<file path="config.mk">
export PLATFORM = asap7
export DESIGN_NAME = face_mask_overlay
export DESIGN_NICKNAME = d
export VERILOG_FILES = /design/src/rtl/face_mask_overlay.sv
export SDC_FILE = /design/constraint.sdc
export NUM_CORES = 1
export LEC_CHECK = 0
export ABC_CLOCK_PERIOD_IN_PS = 548
export BUFFER_PORTS_ARGS = -buffer_cell BUFx3_ASAP7_75t_R
export CORE_UTILIZATION = 50
export CORNER = TC
export CTS_CLUSTER_SIZE = 12
export DETAILED_ROUTE_END_ITERATION = 10
export GPL_TIMING_DRIVEN = 0
export PLACE_DENSITY = 0.8
export SLEW_MARGIN = 30
export SYNTH_ARGS = -nofsm -noshare
export SYNTH_HDL_FRONTEND = slang
export SYNTH_SLANG_ARGS = --single-unit
</file>
<file path="constraint.sdc">
# times in ps, capacitances in fF
create_clock -name clk -period 548 [get_ports clk]
set_input_delay 109.6 -clock clk [delete_from_list [all_inputs] [get_ports clk]]
set_output_delay 109.6 -clock clk [all_outputs]
set_load 5 [all_outputs]
</file>
<file path="src/rtl/face_mask_overlay.sv">
// -----------------------------------------------------------------------------
// face_mask_overlay
//
// Streaming compositor for the output end of a face-detection core. It joins
// the original pixel stream with the per-pixel face-mask bit stream (both in
// raster order) and emits the composited tile. Every pixel whose mask bit is
// set is replaced by MARK_VALUE, which draws the detection rectangles. One
// square tile of side x side pixels is processed per accepted start.
//
// Optional feature macro: FACE_OVERLAY_COUNT_EN
//   When defined, the block adds a 32-bit mark_count output. It counts the
//   marked pixels of the current tile.
//
// Parameters
//   PIX_W       pixel width in bits
//   MARK_VALUE  value substituted on marked pixels (truncated to PIX_W)
//
// Ports
//   clk, reset            clock; asynchronous active-high reset
//   start, side           begin a tile of side x side pixels (IDLE only, side != 0)
//   pix_valid/ready/data  original pixel stream
//   mask_valid/ready/bit  face-mask stream, one bit per pixel
//   out_valid/ready/data  composited pixel stream
//   out_row_end           out_data is the last pixel of a row
//   out_last              out_data is the last pixel of the tile
//   busy                  tile in progress (RUN or FLUSH)
//   done                  one-cycle pulse after the final output handshake
//   mark_count            marked pixels in this tile (FACE_OVERLAY_COUNT_EN only)
// -----------------------------------------------------------------------------
module face_mask_overlay #(
  parameter int PIX_W      = 8,
  parameter int MARK_VALUE = 255
) (
  input  logic             clk,
  input  logic             reset,
  input  logic             start,
  input  logic [15:0]      side,
  input  logic             pix_valid,
  input  logic [PIX_W-1:0] pix_data,
  output logic             pix_ready,
  input  logic             mask_valid,
  input  logic             mask_bit,
  output logic             mask_ready,
  output logic             out_valid,
  output logic [PIX_W-1:0] out_data,
  input  logic             out_ready,
  output logic             out_row_end,
  output logic             out_last,
`ifdef FACE_OVERLAY_COUNT_EN
  output logic [31:0]      mark_count,
`endif
  output logic             busy,
  output logic             done
);

  localparam logic [PIX_W-1:0] MARK_PIX = PIX_W'(MARK_VALUE);

  typedef enum logic [1:0] {
    IDLE  = 2'd0,
    RUN   = 2'd1,
    FLUSH = 2'd2
  } state_t;

  state_t state, state_next;

  logic [15:0]      side_q;
  logic [15:0]      col;
  logic [15:0]      row;
  logic             col_last;
  logic             row_last;
  logic             space;
  logic             take;
  logic             start_ok;
  logic             final_hs;

  logic             vld_p0;
  logic [PIX_W-1:0] data_p0;
  logic             row_end_p0;
  logic             last_p0;
  logic             done_q;

  // Replace a pixel with the marker colour when it lies on a face border.
  function automatic logic [PIX_W-1:0] composite(input logic [PIX_W-1:0] pix,
                                                 input logic             mark);
    composite = mark ? MARK_PIX : pix;
  endfunction

  // The output register can accept a new pair when it is empty or is being
  // drained in this same cycle. Back-to-back transfers therefore need no bubble.
  assign space      = !vld_p0 || out_ready;
  assign pix_ready  = (state == RUN) && mask_valid && space;
  assign mask_ready = (state == RUN) && pix_valid && space;

  // A pair is consumed only when both streams present data together.
  // A lone valid on either side consumes nothing.
  assign take     = pix_valid && pix_ready;
  assign start_ok = (state == IDLE) && start && (side != 16'd0);
  assign final_hs = (state == FLUSH) && vld_p0 && out_ready && last_p0;

  assign col_last = (col == side_q - 16'd1);
  assign row_last = (row == side_q - 16'd1);

  always_ff @(posedge clk or posedge reset) begin
    if (reset) begin
      state <= IDLE;
    end else begin
      state <= state_next;
    end
  end

  always_comb begin
    state_next = state;
    case (state)
      IDLE:    if (start_ok) state_next = RUN;
      RUN:     if (take && col_last && row_last) state_next = FLUSH;
      FLUSH:   if (final_hs) state_next = IDLE;
      default: state_next = IDLE;
    endcase
  end

  // Tile geometry and raster position. The counters wrap to zero on the last
  // pixel of the tile, so they never exceed side-1.
  always_ff @(posedge clk or posedge reset) begin
    if (reset) begin
      side_q <= 16'd0;
      col    <= 16'd0;
      row    <= 16'd0;
    end else if (start_ok) begin
      side_q <= side;
      col    <= 16'd0;
      row    <= 16'd0;
    end else if (final_hs) begin
      col    <= 16'd0;
      row    <= 16'd0;
    end else if (take) begin
      if (col_last) begin
        col <= 16'd0;
        row <= row_last ? 16'd0 : row + 16'd1;
      end else begin
        col <= col + 16'd1;
      end
    end
  end

  // ---- stage p0: composited output register ----
  // The reset clears the data bits as well, so a mid-tile reset shows
  // all-zero outputs right away.
  always_ff @(posedge clk or posedge reset) begin
    if (reset) begin
      vld_p0     <= 1'b0;
      data_p0    <= '0;
      row_end_p0 <= 1'b0;
      last_p0    <= 1'b0;
    end else if (take) begin
      vld_p0     <= 1'b1;
      data_p0    <= composite(pix_data, mask_bit);
      row_end_p0 <= col_last;
      last_p0    <= col_last && row_last;
    end else if (out_ready) begin
      vld_p0     <= 1'b0;
    end
  end

  // done is registered. It pulses in the same cycle that the state returns
  // to IDLE, so busy falls together with it.
  always_ff @(posedge clk or posedge reset) begin
    if (reset) begin
      done_q <= 1'b0;
    end else begin
      done_q <= final_hs;
    end
  end

`ifdef FACE_OVERLAY_COUNT_EN
  logic [31:0] mark_cnt_q;

  always_ff @(posedge clk or posedge reset) begin
    if (reset) begin
      mark_cnt_q <= 32'd0;
    end else if (start_ok) begin
      mark_cnt_q <= 32'd0;
    end else if (take && mask_bit) begin
      mark_cnt_q <= mark_cnt_q + 32'd1;
    end
  end

  assign mark_count = mark_cnt_q;
`endif

  assign out_valid   = vld_p0;
  assign out_data    = data_p0;
  assign out_row_end = row_end_p0;
  assign out_last    = last_p0;
  assign busy        = (state != IDLE);
  assign done        = done_q;

endmodule

</file>
==> impl_metrics.py, run 1 <==
metrics = {
    "cts": {
        "cts_num_sinks": 62,
        "clock-root-buffer": "BUFx4",
        "cts_made_buffers": 9,
        "postCtsSetupBuffers": 0,
        "clk_path_buf_depth": 2,
        "cts_tree": "done",
        "clk_pin_slew_ps": 24,
        "insertion_delay_ps": 64,
        "post_cts_resized": 0,
        "htreeDepth": 3,
        "cts_hold_buf": 0,
    },
    "yosys": {
        "synth_area_leaders": "DFFASRHQNx1 35%, XNOR2x2 6.3%, OA21x2 6.0%",
        "synth-main-ff-cell": "DFFASRHQNx1",
        "synth_most_common_cell": "DFFASRHQNx1",
        "avgSynthCellArea_um2": 0.1330,
        "syn_area_um2": 66.24,
        "ys_ff_latch": 62,
        "yosysWarnings": 1,
        "ys_seq_area_share_pct": 35.48,
        "ys_types": 36,
        "synthArstFlopShare_pct": 100.0,
        "synth_top_cell_area_share_pct": 35.48,
        "syn_inst": 498,
        "synth_top_area_cell": "DFFASRHQNx1",
        "synth_common_cells": "62 x DFFASRHQNx1, 50 x INVx1, 44 x NAND2x1, 39 x OA21x2",
    },
    "finish": {
        "drive_above_1_share_pct": 36.66,
        "synthToLayoutAreaGrowth_pct": 17.24,
        "diodes": 0,
        "final_net_count": 648,
        "stdcell_count": 706,
    },
    "pwr": {
        "p_leak_nw": 60.26,
        "power_mw": 0.6226,
        "p_per_area_nw_per_um2": 8017,
        "ir_worst_vdd_uv": 2404,
    },
    "run": {
        "maxCapViolations": 0,
    },
    "route": {
        "post-route-drc-count": 0,
        "wire_per_inst_um": 1.854,
        "drtIter0Drc": 87,
        "drtPass1Iterations": 4,
        "vias": 4841,
        "antenna_left": 0,
        "vias_per_cell": 6.857,
        "totalWireLength_um": 1309,
    },
    "timing": {
        "tns_ps": 0,
        "clock_skew_ps": 4.257,
        "min_period_ps": 441.7,
        "setup_violations": 0,
        "fmax_ghz": 2.264,
        "worstMarginPinSlew_ps": 79.62,
        "hold_viol": 0,
        "drv_slew": 0,
        "post-route-period-util_pct": 80.60,
        "rsz0062_at_grt": "false",
        "maxSlewHeadroom_pct": 75.12,
    },
    "floorplanning": {
        "initial_core_util_pct": 51.02,
        "die_area_um2": 182.5,
        "ios": 46,
        "num_rows": 42,
        "die_width_um": 13.51,
        "die_height_um": 13.51,
        "coreArea_um2": 129.8,
    },
    "worst_hold_path": {
        "min_path_type": "in2async",
    },
    "critical_path": {
        "cp.arrival_ps": 488,
        "r2r_end": "row[12]",
        "reg2reg_depth": 9,
        "crit_slowest_cell": "DFFASRHQNx1",
        "cpLargestDelayFamily": "compound AO/OA/AOI/OAI gates",
        "critical_path_class": "reg2reg",
        "path_max_fanout": 10,
        "cp-end-kind": "flop",
        "reg2reg_slack_ps": 106,
        "path_buf_inv": 3,
        "cp.required_ps": 594,
        "critPathLaunchType": "flop",
        "slowest_delay_ps": 84,
        "cp_cell_sequence": "AND4x1 > BUFx6f > BUFx3 > XNOR2x2 > OA211x2 > AND4x1 > AO21x2 > INVx1 > OA211x2",
        "r2r-start": "side_q[3]",
    },
    "outcome": {
        "status": "finished clean",
    },
    "global_route": {
        "overflow": 0,
        "grt_pass1_vias": 4573,
        "grt_max_degree": 24,
        "grt_usage_pct": 9.277,
        "grt_pass1_wl_um": 2169,
    },
    "placed_design": {
        "portBuffers": 45,
        "routabilityCongestion": 0.5920,
        "hpwlAfterDp_um": 1037,
        "dp_cells": 690,
    },
}
-- area by class of cell --
class | count | area (um^2)
Fill cell | 674 | 52.17
Multi-Input combinational cell | 351 | 37.56
Sequential cell | 62 | 23.50
Timing Repair Buffer | 47 | 4.461
Buffer | 34 | 2.945
Tie cell | 62 | 2.712
Tap cell | 84 | 2.449
Inverter | 50 | 2.216
Clock buffer | 11 | 1.327
Clock inverter | 5 | 0.4811
-- kinds of logic (layout without fill, tap and decap cells) --
logic type             count (synthesis)  count (layout)  synth area share (%)
flip-flops                            62              62                 35.48
XOR/XNOR                              44              44                 10.70
AND/OR/NAND/NOR                      207             207                 29.32
buffers and inverters                 84             147                 7.748
AO/OA/AOI/OAI                        100             100                 16.69
other                                  1              62               0.06604
-- layer usage --
layer / up-vias / part of all wire [%] / wire length [um] / track usage [%]
M1: 1863 / - / - / -
M2: 2719 / 37 / 478 / 20.31
M3: 233 / 53 / 690 / 19.55
M4: 26 / 8.4 / 110 / 2.892
M5: 0 / 2.1 / 28 / 2.447
M6: 0 / 0 / 0 / 0
M7: - / 0 / 0 / 0
-- sequential cells by signal, indices dropped and copies added (netlist names) --
name	cells
done	1
state	2
out_data	8
out_row_end	1
col	16
row	16
out_valid	1
out_last	1
side_q	16
-- power breakdown --
part           internal, mW  total (mW)  switching, mW
logic                 0.173       0.339          0.166
clock network        0.0498       0.106         0.0564
registers             0.150       0.178         0.0274
total                 0.373       0.623          0.250
-- through the flow --
step,area (um^2),setup WS (ps),utilization [%],hold WS [ps]
6_report,77.65,106.3,59.82,52.10
5_1_grt,77.65,91.74,59.82,49.48
4_1_cts,77.65,105.7,59.82,50.89
3_5_place_dp,75.85,93.40,58.42,60.04
3_3_place_gp,75.29,95.62,58.00,60.87
2_1_floorplan,68.91,135.6,-,57.71
-- how the worst max path moves through the flow --
stage | startpoint | end | slack (ps) | cells after the start
3_3_place_gp | side[7] | col[5] | 96 | 10
3_5_place_dp | side[7] | col[5] | 93 | 10
2_1_floorplan | out_ready | col[5] | 136 | 10
4_1_cts | side_q[0] | row[12] | 106 | 10
6_report | side_q[3] | row[12] | 106 | 9
5_1_grt | side_q[0] | row[11] | 92 | 12
-- cells in the final DEF (no fill, tap or decap), drive strengths merged, types with 11 or more instances in the layout --
| master | n |
|---|---|
| AND3 | 36 |
| OAI21 | 13 |
| XNOR2 | 28 |
| NAND2 | 44 |
| OR3 | 35 |
| OR2 | 11 |
| AOI21 | 13 |
| NOR2 | 16 |
| DFFASRHQN | 62 |
| INV | 55 |
| XOR2 | 16 |
| OA21 | 39 |
| AND4 | 21 |
| BUF | 92 |
| TIEHI | 62 |
| AO21 | 18 |
| AND2 | 23 |
Note: power is estimated with default switching activity, not from simulation.
==> run 2, diff against run 1 <==
--- a/config.mk
+++ b/config.mk
@@ -5,7 +5,7 @@
 export SDC_FILE = /design/constraint.sdc
 export NUM_CORES = 1
 export LEC_CHECK = 0
-export ABC_CLOCK_PERIOD_IN_PS = 548
+export ABC_CLOCK_PERIOD_IN_PS = 450
 export BUFFER_PORTS_ARGS = -buffer_cell BUFx3_ASAP7_75t_R
 export CORE_UTILIZATION = 50
 export CORNER = TC
==> constraint.sdc (replaced) <==
# times in ps, capacitances in fF
create_clock -name clk -period 450 [get_ports clk]
set_input_delay 90 -clock clk [delete_from_list [all_inputs] [get_ports clk]]
set_output_delay 90 -clock clk [all_outputs]
set_load 5 [all_outputs]
==> run 2 against run 1 <==
Compared with the run above:
- core utilization grew 0.079 points
- clock power is 22% higher
- non-clock buffer count stayed put
- largest power group unchanged
- via count fell by 0.25%
- fmax is 1.2% higher
- clock-buffer cell count stayed put
- first-iteration DRC count fell by 13%
- sequential share of layout area about the same
- highest routed layer unchanged
- cell area grew 0.13%
==> impl_metrics.py, run 2 (synthesis gave the netlist of run 1 again) <==
metrics = {
    "outcome": {
        "status": "finished clean",
    },
    "route": {
        "vias_per_cell": 6.840,
        "drtPass1Iterations": 3,
        "wire_per_inst_um": 1.856,
        "vias": 4829,
        "totalWireLength_um": 1310,
        "post-route-drc-count": 0,
        "drtIter0Drc": 76,
        "antenna_left": 0,
    },
    "timing": {
        "hold_ws_ps": 32.65,
        "setup_violations": 0,
        "worstMarginPinSlew_ps": 80.07,
        "hold_viol": 0,
        "min_period_ps": 436.4,
        "drv_slew": 0,
        "post-route-period-util_pct": 96.97,
        "rsz0062_at_grt": "false",
        "tns_ps": 0,
        "fmax_ghz": 2.292,
        "maxSlewHeadroom_pct": 74.98,
        "clock_skew_ps": 3.969,
    },
    "placed_design": {
        "portBuffers": 45,
        "hpwlAfterDp_um": 1037,
        "routabilityCongestion": 0.5920,
        "dp_cells": 690,
    },
    "run": {
        "maxCapViolations": 0,
    },
    "finish": {
        "fin_util_pct": 59.89,
        "stdcell_count": 706,
        "diodes": 0,
        "drive_above_1_share_pct": 36.82,
        "reg.largest.list": "col (16), row (16), side_q (16)",
        "synthToLayoutAreaGrowth_pct": 17.39,
        "mostFrequentLayoutCells": "62 x DFFASRHQNx1, 62 x TIEHIx1, 49 x INVx1",
        "final_net_count": 648,
    },
    "floorplanning": {
        "num_rows": 42,
        "ios": 46,
        "die_height_um": 13.51,
        "coreArea_um2": 129.8,
        "die_width_um": 13.51,
        "initial_core_util_pct": 51.02,
        "die_area_um2": 182.5,
    },
    "cts": {
        "insertion_delay_ps": 63,
        "htreeDepth": 3,
        "postCtsSetupBuffers": 0,
        "cts_hold_buf": 0,
        "cts_num_sinks": 62,
        "clk_path_buf_depth": 2,
        "cts_tree": "done",
        "cts_made_buffers": 9,
        "clock-root-buffer": "BUFx4",
        "clk_pin_slew_ps": 24,
    },
    "critical_path": {
        "reg2reg_depth": 11,
        "cp.required_ps": 497,
        "r2r_end": "row[6]",
        "cp-end-kind": "flop",
        "reg2reg_slack_ps": 14,
        "r2r-start": "side_q[3]",
        "cp.arrival_ps": 484,
        "critPathLaunchType": "flop",
        "path_max_fanout": 10,
        "critical_path_class": "reg2reg",
    },
    "global_route": {
        "grt_pass1_vias": 4573,
        "grt_pass1_wl_um": 2169,
        "grt_usage_pct": 9.277,
        "overflow": 0,
        "grt_max_degree": 24,
    },
    "pwr": {
        "p_per_area_nw_per_um2": 9771,
        "p_leak_nw": 60.56,
        "ir_worst_vdd_uv": 2933,
    },
    "worst_hold_path": {
        "min_path_type": "in2async",
    },
}
run 2: per-layer routing:
layer	wire (um)	global-route usage [%]
M7	0	0
M6	0	0
M5	28	2.447
M4	110	2.892
M3	691	19.55
M2	480	20.31
run 2: critical path, stage by stage (launching register included):
cell and delay (ps):
DFFASRHQNx1 84, AND4x1 40, BUFx6f 22, AND3x1 28, BUFx6f 24, AND3x4 29
XNOR2x1 24, AND5x2 51, AND2x2 29, BUFx3 31, AND3x1 30, OA21x2 21
run 2: per-stage QoR:
stage | setup slack, ps | cell area (um^2) | power, mW
6_report | 13.65 | 77.76 | 0.7598
5_1_grt | 0.1192 | 77.76 | 0.7866
4_1_cts | 7.720 | 77.65 | 0.7584
3_5_place_dp | 12.32 | 75.85 | 0.6305
3_3_place_gp | 16.68 | 75.29 | 0.6212
2_1_floorplan | 44.49 | 68.91 | 0.5717
run 2: how the worst max path moves through the flow:
| stage | endpoint | cells after the start | slack, ps | from |
|---|---|---|---|---|
| after floorplan | row[11] | 11 | 44 | side_q[3] |
| after global placement | row[12] | 9 | 17 | side_q[3] |
| after detailed placement | row[12] | 10 | 12 | side_q[0] |
| after CTS | row[12] | 10 | 8 | side_q[0] |
| after global routing | row[11] | 11 | 0.1 | side_q[3] |
| final | row[6] | 11 | 14 | side_q[3] |
run 2: final cells by class:
type | count | area (um^2)
plain buffers | 34 | 3.033
clock buffers | 11 | 1.327
clock inverters | 5 | 0.4811
fillers | 673 | 52.07
inverters | 50 | 2.216
multi-input cells | 351 | 37.57
flip-flops and latches | 62 | 23.50
well taps | 84 | 2.449
tie cells | 62 | 2.712
repair buffers | 47 | 4.461
run 2: where the power goes:
group	internal [mW]	switching, mW
sequential	0.183	0.0334
clock	0.0607	0.0688
combinational	0.212	0.202
total	0.455	0.304
run 2: repair_timing:
item,CTS,global route
hold endpoints to repair,0,0
endpoints found under the setup margin,0,18
resized for setup,0,3
